$ cat src/rtl/seq_detector_1010_fsm.sv
// rtl/seq_detector_1010_fsm.sv - Moore FSM flagging each 1-0-1-0 in a serial bit stream
//
// Purpose:
//   Watches one serial bit per clock and raises a registered one-cycle flag
//   each time the sequence 1,0,1,0 (first bit received first) completes.
//   OVERLAP=1 lets the trailing "10" of a match seed the next match;
//   OVERLAP=0 restarts detection from scratch after every match.
//
// Ports:
//   clk    in   1  rising-edge clock
//   rst_n  in   1  asynchronous reset, active HIGH despite the name
//   x      in   1  serial data bit, sampled on every rising edge
//   z      out  1  match flag, high for one full cycle per detected 1010

module seq_detector_1010_fsm #(
  parameter bit OVERLAP = 1'b1
) (
  input  logic clk,
  input  logic rst_n,
  input  logic x,
  output logic z
);

  // Binary encoding; codes 5..7 are unused and fall back to S_IDLE.
  localparam logic [2:0] S_IDLE  = 3'd0;  // no useful prefix
  localparam logic [2:0] S_1     = 3'd1;  // seen "1"
  localparam logic [2:0] S_10    = 3'd2;  // seen "10"
  localparam logic [2:0] S_101   = 3'd3;  // seen "101"
  localparam logic [2:0] S_MATCH = 3'd4;  // seen "1010"

  logic [2:0] state;
  logic [2:0] state_nxt;

  always_comb begin
    state_nxt = S_IDLE;
    case (state)
      S_IDLE:  state_nxt = x ? S_1   : S_IDLE;
      S_1:     state_nxt = x ? S_1   : S_10;
      S_10:    state_nxt = x ? S_101 : S_IDLE;
      // "1011" still ends in a usable "1".
      S_101:   state_nxt = x ? S_1   : S_MATCH;
      // With overlap, "1010" followed by "1" already holds "101".
      S_MATCH: begin
        if (x) begin
          state_nxt = OVERLAP ? S_101 : S_1;
        end else begin
          state_nxt = S_IDLE;
        end
      end
      default: state_nxt = S_IDLE;
    endcase
  end

  // z is its own flop loaded from the next-state decode so the output never
  // sees decode glitches from multi-bit state transitions.
  always_ff @(posedge clk or posedge rst_n) begin
    if (rst_n) begin
      state <= S_IDLE;
      z     <= 1'b0;
    end else begin
      state <= state_nxt;
      z     <= (state_nxt == S_MATCH);
    end
  end

endmodule

$ cat config.mk
export PLATFORM = asap7
export DESIGN_NAME = seq_detector_1010_fsm
export DESIGN_NICKNAME = d
export VERILOG_FILES = /design/src/rtl/seq_detector_1010_fsm.sv
export SDC_FILE = /design/constraint.sdc
export NUM_CORES = 1
export LEC_CHECK = 0
export BUFFER_PORTS_ARGS = -buffer_cell BUFx2_ASAP7_75t_R
export CAP_MARGIN = 0
export CORE_AREA = 1 1 5.1 5.3
export CORNER = BC
export CTS_BUF_LIST = BUFx8_ASAP7_75t_R
export DETAILED_ROUTE_END_ITERATION = 16
export DIE_AREA = 0 0 6.1 6.3
export PLACE_DENSITY = 0.41
export SLEW_MARGIN = 20
export SYNTH_ARGS = -nofsm -noshare
export SYNTH_HDL_FRONTEND = slang
export SYNTH_SLANG_ARGS = --single-unit
$ cat constraint.sdc
# times in ps, capacitances in fF
create_clock -name clk -period 220 [get_ports clk]
set_input_delay 22 -clock clk [delete_from_list [all_inputs] [get_ports clk]]
set_output_delay 22 -clock clk [all_outputs]
set_load 0.5 [all_outputs]
; Yosys cells after proc, flatten, opt, wreduce, memory -nomap -nowiden
; Cells that the tools add are included.
[op_classes]
eq_ne = 5
muxes = 5
reduce_logical = 2
[ops]
columns = operator, count
row1 = $pmux 3 s4, 1
row2 = $eq 3x2->1 const B, 2
row3 = $eq 3x3->1 const B, 2
row4 = $mux 2, 2
row5 = $eq 3x1->1 const B, 1
row6 = $logic_not 3->1, 1
row7 = $mux 3, 1
row8 = $reduce_or 2->1, 1
row9 = $mux 1, 1
[word_totals]
output_inout_bits = 1
in_bits = 3
ff_bits = 4

; Depth between registers and ports, before layout
; Gate-level depths: netlist of the first run.
[logic_depth]
ltp_word = 4
depth_mapped = 3

; Worst setup path before layout of the first run
; Ideal clock, no wire load.
[synth_path]
kind = register -> register
startpoint = register, netlist name z
endpoint = register z
synth_period_minus_slack_ps = 109.2
slack_ps = 110.8
required_ps = 205.4
setup_ps = 14.6
path_stages_with_launch = 4
arrival_ps = 94.6
path_cell_list = DFFASRHQNx1 > INVx4 > OR4x2 > INVx2
[synth_lines]
columns = element, line
row1 = "end signal, assigned", 62  ; z <= (state_nxt == S_MATCH);
row2 = "end, declared", 21  ; output logic z

; Final worst setup path of the first run
[layout_path]
startpoint = register z
endpoint = output z
; No word-level cell between the ends.

==> results.toml, run 1 <==
[outcome]
run_status = "complete, no violations"

[power]
leakage_uw = 0.00184
pwr-share-comb_pct = 7.2
ir_drop_uv = 2240
power.density_nw_per_um2 = 24800
p_sw_uw = 17.9
intPower_uw = 82.7
p_seq_share_pct = 18.5
switching_share_pct = 17.8
clkPwrFrac_pct = 74.2

[setup_path]
path_cells = "INVx4, BUFx2"
crit_path_start_kind = "flop"
r2r-start = "z"
cp-end-kind = "primary output"
required_ps = 198
critical_path_class = "reg -> out"
critPathLaunch = "z"
r2r_end = "state[1]"
reg2reg_setup_slack_ps = 107
path_buf_inv = 2
cp_slowest_cell = "DFFASRHQNx1"
crit_family = "flip-flops"
reg2reg_depth = 3
crit_fanout = 4
crit_path_max_incr_delay_ps = 53
critPathArrivalTime_ps = 108

[finish]
layout-drive-gt1-share_pct = 51.9
stdcell_count = 57
area_growth_syn_to_layout_pct = 81.7
fill_cells = 89
multi_input_area_um2 = 0.729
nets = 31
postLayoutCellArea_um2 = 4.05
final_util_pct = 24.7
regArea_um2 = 1.14
antenna_cells = 0

[worst_hold_path]
hold_path.class = "in -> async"

[sta]
fmax_mhz = 7700
tightest_slew_ps = 40.0
period_minus_slack_ps = 130
finalCritPeriodShare_pct = 59.0
slew_headroom_pct = 87.5
fin_setup_tns_ps = 0
rsz0062_at_grt = "false"
skew_ps = 0.285
slew_viol_final = 0
setup_viol = 0
hold_viol = 0

[synth]
ys_seq_area_share_pct = 51.0
syn_inst = 17
yosys_warnings = 1
netlist_area_um2 = 2.23
ys_types = 11
avgSynthCellArea_um2 = 0.131
ys_seq_elements = 3

[cts]
clk_pin_slew_ps = 7
cts_tree = "done"
clock_latency_ps = 30
cts_resized = 0
numCtsBuffers = 3
htree_levels = 1
clkSinkCount = 3
cts-root-buf = "BUFx8"
clockBufferDepth = 2

[placed_design]
place_inst = 52
dp_hpwl_um = 28.1
gp_congestion = 0.457
portBuffers = 3
post_dp_cell_area_um2 = 3.41

[detailed_routing]
wire_per_inst_um = 0.632
drtIter0Drc = 0
firstDrtPassIters = 1
drc = 0
viasPerCell = 3.04
ant_nets = 0
vias = 173
wl_um = 36

[die]
num_rows = 15
die_width_um = 6.10
initial_core_util_pct = 13.6
die-area_um2 = 38.4
pin_count = 4
fp.dieH_um = 6.30
core-area_um2 = 16.4

[global_routing]
grt_pass1_wl_um = 61
grt_remaining_overflow = 0
grt_max_degree = 6
track_usage_pct = 1.56
grt_pass1_vias = 170

[flow_run]
maxCapViolCount = 0
[final cells by class]
type                       instances  share of cell area [%]
clock buffer                       3                    12.9
timing repair buffer               4                    7.19
multi-input combinational          7                    18.0
inverter                           6                    7.91
clock inverter                     1                    1.08
tie                                3                    3.24
sequential                         3                    28.1
tap                               30                    21.6
[layout by cell type (no fill, tap or decap)]
cell type | Yosys | final
BUFx2 | 0 | 4
INVx4 | 1 | 1
AND2x2 | 1 | 1
DFFASRHQNx1 | 3 | 3
INVx1 | 4 | 5
TIEHIx1 | 1 | 3
BUFx8 | 0 | 3
INVx2 | 1 | 1
AND4x1 | 1 | 1
AO21x1 | 1 | 1
OR3x2 | 1 | 1
OR4x2 | 1 | 1
AND4x2 | 2 | 2
[kinds of logic (layout without fill, tap and decap cells)]
logic type,after synthesis,count (layout),share of synthesized area (%)
AO/OA/AOI/OAI,1,1,3.92
flip-flops,3,3,51.0
other,1,3,1.96
buffers and inverters,6,14,14.4
AND/OR/NAND/NOR,6,6,28.8
[power by group through the flow]
stage	Sequential, µW	Clock [µW]	Combinational, µW
5_1_grt	18.8	76.7	7.68
2_1_floorplan	18.6	0	5.08
6_report	18.6	74.7	7.28
4_1_cts	18.6	75.5	7.29
3_3_place_gp	18.7	0	6.76
3_5_place_dp	18.8	0	6.88
[Yosys cell counts]
master / number / area share [%]
INVx1: 4 / 7.8
DFFASRHQNx1: 3 / 51
AND4x2: 2 / 10
AND2x2: 1 / 3.9
AND4x1: 1 / 4.6
AO21x1: 1 / 3.9
INVx2: 1 / 2.6
INVx4: 1 / 3.9
OR3x2: 1 / 4.6
OR4x2: 1 / 5.2
TIEHIx1: 1 / 2.0
[registers in the layout, indices dropped and copies added (netlist names)]
register and flops:
state 2, z 1
[worst max path at each step]
stage,endpoint,cells after the start
6_report,z,2
2_1_floorplan,z,3
4_1_cts,z,2
3_5_place_dp,state[1],3
5_1_grt,z,2
3_3_place_gp,z,3
[metal layers]
layer / routed length, µm / track usage [%] / vias to the layer above / part of all wire [%]
M1: - / - / 70 / -
M6: 0 / 0 / 0 / 0
M2: 15 / 2.67 / 91 / 42
M3: 13 / 1.87 / 6 / 36
M7: 0 / 0 / - / 0
M5: 2 / 1.63 / 0 / 5.6
M4: 4 / 1.95 / 6 / 11
[worst reg2reg max path, stage delays in order (launching register included)]
cell	delay [ps]
DFFASRHQNx1	53
INVx4	10
AND4x1	23
OR3x2	13
[repair_timing]
item / 4_1_cts / 5_1_grt
hold endpoints to repair: 3 / 0
setup endpoints to repair: 0 / 0
hold buffers: 1 / 0
setup buffers: 0 / 0
[stage by stage]
stage / power, µW / hold WS (ps) / setup slack, ps
6_report: 101 / 3.77 / 90.2
5_1_grt: 103 / 4.68 / 87.8
3_5_place_dp: 25.7 / 27.1 / 108
4_1_cts: 101 / 3.72 / 89.9
2_1_floorplan: 23.7 / 12.7 / 111
3_3_place_gp: 25.4 / 26.2 / 109
No activity file was read; power rests on OpenSTA's default activity.
==> run 2: changes to the inputs <==
--- a/config.mk
+++ b/config.mk
@@ -5,6 +5,7 @@
 export SDC_FILE = /design/constraint.sdc
 export NUM_CORES = 1
 export LEC_CHECK = 0
+export ABC_AREA = 1
 export BUFFER_PORTS_ARGS = -buffer_cell BUFx2_ASAP7_75t_R
 export CAP_MARGIN = 0
 export CORE_AREA = 1 1 5.1 5.3
@@ -12,7 +13,7 @@
 export CTS_BUF_LIST = BUFx8_ASAP7_75t_R
 export DETAILED_ROUTE_END_ITERATION = 16
 export DIE_AREA = 0 0 6.1 6.3
-export PLACE_DENSITY = 0.41
+export PLACE_DENSITY = 0.42
 export SLEW_MARGIN = 20
 export SYNTH_ARGS = -nofsm -noshare
 export SYNTH_HDL_FRONTEND = slang
==> constraint.sdc (replaced) <==
# times in ps, capacitances in fF
create_clock -name clk -period 110 [get_ports clk]
set_input_delay 11 -clock clk [delete_from_list [all_inputs] [get_ports clk]]
set_output_delay 11 -clock clk [all_outputs]
set_load 0.5 [all_outputs]
==> results.toml, run 2 <==
[finish]
largest_reg_flops = 2
area_growth_syn_to_layout_pct = 97.5
mostFrequentLayoutCells = "BUFx2 (5), INVx1 (4)"
reg_top3 = "state (2), z (1)"
antenna_cells = 0
fill_cells = 88
regMostFlops = "state"
nets = 36
final_common_cell = "BUFx2"
stdcell_count = 62
layout-drive-gt1-share_pct = 50.0

[global_routing]
grt_pass1_wl_um = 69
grt_pass1_vias = 183
track_usage_pct = 1.62
grt_remaining_overflow = 0
grt_max_degree = 4

[setup_path]
cp_slowest_cell = "DFFASRHQNx1"
r2r-start = "z"
critPathArrivalTime_ps = 106
reg2reg_setup_slack_ps = -3
endpoint = "z"
required_ps = 99
crit_path_max_incr_delay_ps = 53
crit_fanout = 3
path_buf_inv = 2
critPathLaunch = "z"
r2r_end = "state[1]"
critical_path_class = "reg -> out"
reg2reg_depth = 5
crit_cells = 2
crit_path_start_kind = "flop"
crit_family = "flip-flops"
cp-end-kind = "primary output"
path_cells = "INVx4, BUFx3"

[sta]
skew_ps = 0.310
fmax_mhz = 8570
fin_setup_tns_ps = -10.3
hold_viol = 0
period_minus_slack_ps = 117
setup_viol = 3
finalCritPeriodShare_pct = 106
tightest_slew_ps = 38.4
rsz0062_at_grt = "true"
slew_headroom_pct = 88.0
hold_ws_ps = 4.53
slew_viol_final = 0
fin_ws_ps = -6.67

[synth]
yosys_warnings = 1
synth_flop_cell = "DFFASRHQNx1"
synth_area_leaders = "DFFASRHQNx1 (48%), NAND2x2 (12%), NOR2x1 (7.4%)"
synth_top_area_cell = "DFFASRHQNx1"
ys_async_sr_fraction_pct = 100
synthTopCellsByCount = "DFFASRHQNx1 (3), INVx1 (3), NAND2x2 (2), NOR2x1 (2)"
syn_inst = 17
ys_seq_area_share_pct = 48.1
avgSynthCellArea_um2 = 0.139
ys_seq_elements = 3
synth_top_area_share_pct = 48.1
ys_types = 11
netlist_area_um2 = 2.36

[power]
clkPwrFrac_pct = 50.5
pwr-share-comb_pct = 28.0
p_seq_share_pct = 21.5
power.density_nw_per_um2 = 63600
intPower_uw = 220
switching_share_pct = 25.8
ir_drop_uv = 7460
leakage_uw = 0.00230
p_sw_uw = 76.5
p_total_uw = 297

[die]
initial_core_util_pct = 14.4
die_width_um = 6.10
die-area_um2 = 38.4
fp.dieH_um = 6.30
pin_count = 4
core-area_um2 = 16.4
num_rows = 15

[detailed_routing]
m4_length_um = 6
viasPerCell = 2.77
wl_um = 35
vias = 172
m3_length_um = 13
firstDrtPassIters = 2
drtIter0Drc = 2
drc = 0
wl_m2_um = 13
wire_per_inst_um = 0.565
ant_nets = 0

[cts]
cts-root-buf = "BUFx8"
cts_tree = "done"
clk_pin_slew_ps = 7
clockBufferDepth = 2
clkSinkCount = 3
htree_levels = 1
clock_latency_ps = 30
numCtsBuffers = 3

[placed_design]
place_inst = 53
portBuffers = 3
place_ws_ps = 1.93
gp_congestion = 0.457
dp_hpwl_um = 29.4

[worst_hold_path]
hold_path.class = "in -> async"

[outcome]
violations = "setup timing"
run_status = "finished, violations left"

[flow_run]
maxCapViolCount = 0
-- run 2: logic make-up (layout without fill, tap and decap cells) --
logic type / count (synthesis) / count (layout) / share of synthesized area [%]
AO/OA/AOI/OAI: 2 / 2 / 9.88
buffers and inverters: 4 / 17 / 9.26
flip-flops: 3 / 3 / 48.1
other: 1 / 3 / 1.85
AND/OR/NAND/NOR: 7 / 7 / 30.9
-- run 2: what timing repair did --
item                                   CTS  global route
hold buffers                             3             0
cloned                                   0             0
setup endpoints to repair                1             3
setup buffers                            1             1
pin swaps                                2             0
endpoints found under the hold margin    4             0
resized for setup                        1             0
-- run 2: cell type report --
class	count	area, µm²	share of cell area, %
Tap cell	30	0.875	18.8
Clock buffer	3	0.525	11.2
Clock inverter	1	0.0437	0.938
Tie cell	3	0.131	2.81
Sequential cell	3	1.14	24.4
Multi-Input combinational cell	9	0.962	20.6
Timing Repair Buffer	9	0.773	16.6
Inverter	4	0.219	4.69
-- run 2: through the flow --
| step | cell area [µm²] | util, % |
|---|---|---|
| 6_report | 4.67 | 28.4 |
| 4_1_cts | 4.58 | 27.9 |
| 2_1_floorplan | 2.45 | - |
| 3_5_place_dp | 3.63 | 22.1 |
| 3_3_place_gp | 3.63 | 22.1 |
| 5_1_grt | 4.67 | 28.4 |
-- run 2: metal layers --
metal / vias to the layer above / GRT usage, % / part of all wire (%)
M1: 75 / - / -
M2: 83 / 3.07 / 37
M3: 10 / 2.20 / 37
M4: 4 / 1.38 / 17
M5: 0 / 1.63 / 5.7
M6: 0 / 0 / 0
M7: - / 0 / 0
-- run 2: worst min-delay path: cells and delay by family --
kind	cells	cell delay, ps
buf+inv	4	43
-- run 2: worst min path at each step --
| stage | startpoint | end | slack (ps) | cells after the start |
|---|---|---|---|---|
| 4_1_cts | rst_n | state[0] | 5 | 4 |
| 6_report | rst_n | state[0] | 5 | 4 |
| 3_5_place_dp | rst_n | state[1] | 16 | 2 |
| 3_3_place_gp | rst_n | z | 16 | 2 |
| 5_1_grt | rst_n | state[0] | 5 | 4 |
| 2_1_floorplan | rst_n | state[0] | 2 | 1 |
-- run 2: power by group through the flow --
stage	combinational [µW]	clock [µW]	sequential [µW]
4_1_cts	80.3	151	64.2
3_5_place_dp	70.1	0	64.7
3_3_place_gp	69.1	0	64.5
6_report	83.0	150	64.0
2_1_floorplan	50.0	0	63.9
5_1_grt	88.0	155	65.0
==> run 3: changes to the inputs <==
--- a/config.mk
+++ b/config.mk
@@ -11,8 +11,10 @@
 export CORE_AREA = 1 1 5.1 5.3
 export CORNER = BC
 export CTS_BUF_LIST = BUFx8_ASAP7_75t_R
+export CTS_CLUSTER_SIZE = 20
 export DETAILED_ROUTE_END_ITERATION = 16
 export DIE_AREA = 0 0 6.1 6.3
+export GPL_TIMING_DRIVEN = 0
 export PLACE_DENSITY = 0.42
 export SLEW_MARGIN = 20
 export SYNTH_ARGS = -nofsm -noshare
==> results.toml, run 3 (same netlist as run 2, synthesis figures left out) <==
[outcome]
run_status = "finished, violations left"
violations = "setup timing"

[die]
fp.dieH_um = 6.30
pin_count = 4
core-area_um2 = 16.4
num_rows = 15
die-area_um2 = 38.4
die_width_um = 6.10
initial_core_util_pct = 14.4

[flow_run]
maxCapViolCount = 0

[sta]
setup_viol = 3
fin_setup_tns_ps = -12.2
tightest_slew_ps = 38.5
fmax_mhz = 8600
finalCritPeriodShare_pct = 106
fin_ws_ps = -6.24
hold_viol = 0
slew_headroom_pct = 88.0
rsz0062_at_grt = "true"
skew_ps = 0.310
slew_viol_final = 0
period_minus_slack_ps = 116

[power]
leakage_uw = 0.00218
power.density_nw_per_um2 = 62500
p_total_uw = 284
ir_drop_uv = 6680

[cts]
htree_levels = 1
clock_latency_ps = 30
clockBufferDepth = 2
cts-root-buf = "BUFx8"
clk_pin_slew_ps = 7
numCtsBuffers = 3
clkSinkCount = 3
cts_tree = "done"

[placed_design]
dp_hpwl_um = 27.5
portBuffers = 3
gp_congestion = 0.457

[setup_path]
path_cells = "INVx4, BUFx3"
required_ps = 99
crit_path_max_incr_delay_ps = 53
critical_path_class = "reg -> out"
path_buf_inv = 2
critPathArrivalTime_ps = 105
crit_path_start_kind = "flop"
crit_fanout = 3
crit_family = "flip-flops"
cp_slowest_cell = "DFFASRHQNx1"
cp-end-kind = "primary output"

[finish]
antenna_cells = 0
final_common_cell = "BUFx2"
area_growth_syn_to_layout_pct = 92.6
fill_cells = 87
reg_top3 = "state (2), z (1)"
regMostFlops = "state"
largest_reg_flops = 2
layout-drive-gt1-share_pct = 48.4
nets = 35
mostFrequentLayoutCells = "BUFx2 (5), INVx1 (4), BUFx8 (3), DFFASRHQNx1 (3), TIEHIx1 (3)"

[detailed_routing]
m3_length_um = 14
drtIter0Drc = 2
drc = 0
wl_um = 36
firstDrtPassIters = 2
wl_m2_um = 12
ant_nets = 0
wire_per_inst_um = 0.590
vias = 167
viasPerCell = 2.74
m4_length_um = 8

[global_routing]
grt_max_degree = 4
track_usage_pct = 1.67
grt_pass1_wl_um = 72
grt_pass1_vias = 195
grt_remaining_overflow = 0

[worst_hold_path]
hold_path.class = "in -> async"
==> run 3: per-stage QoR <==
stage / hold WS [ps] / std cells / utilization (%) / setup slack [ps] / area (µm²)
2_1_floorplan: 1.72 / 19 / - / 3.67 / 2.45
5_1_grt: 6.01 / 61 / 27.7 / -8.70 / 4.55
4_1_cts: 4.64 / 61 / 27.6 / -5.78 / 4.52
6_report: 5.06 / 61 / 27.7 / -6.24 / 4.55
3_5_place_dp: 15.9 / 52 / 21.6 / -0.159 / 3.54
3_3_place_gp: 15.9 / 52 / 21.6 / 0.816 / 3.54
==> run 3: path summary, 6_finish.rpt <==
path	startpoint	end	slack, ps	cells past startpoint
max	z	z	-6	2
min	rst_n	state[0]	5	4
max reg2reg	z	state[1]	-4	5
min reg2reg	state[0]	z	53	2
max in group asynchronous	rst_n	state[1]	95	4
min in group clk	x	state[0]	7	4
==> run 3: cell type report <==
cell class,count,area [µm²],share of cell area [%]
clock buffer,3,0.525,11.5
clock inverter,1,0.0437,0.962
inverter,4,0.219,4.81
multi-input combinational,9,0.962,21.2
sequential,3,1.14,25.0
tap,30,0.875,19.2
tie,3,0.131,2.88
timing repair buffer,8,0.656,14.4
==> run 3: worst min-delay path, cell delays in order <==
cell and delay, ps:
BUFx2 10, BUFx2 12, BUFx2 12, INVx1 9
==> run 3: report_power, final <==
group / internal, µW / total, µW / leakage (µW) / switching (µW)
combinational: 31.9 / 70.2 / 0.00136 / 38.3
sequential: 53.1 / 63.9 / 0.000340 / 10.8
clock: 124 / 150 / 0.000473 / 25.6
==> run 3: layer usage <==
metal / up-vias / global-route usage (%) / part of all wire (%)
M7: - / 0 / 0
M6: 0 / 0 / 0
M5: 0 / 1.63 / 5.6
M4: 4 / 1.49 / 22
M3: 10 / 2.20 / 39
M2: 80 / 3.28 / 33
M1: 73 / - / -
==> run 3: what timing repair did <==
action	4_1_cts	5_1_grt
resized for setup	1	1
pin swaps	0	1
endpoints found under the setup margin	2	3
setup buffers	2	0
endpoints found under the hold margin	4	0
hold buffers	3	0
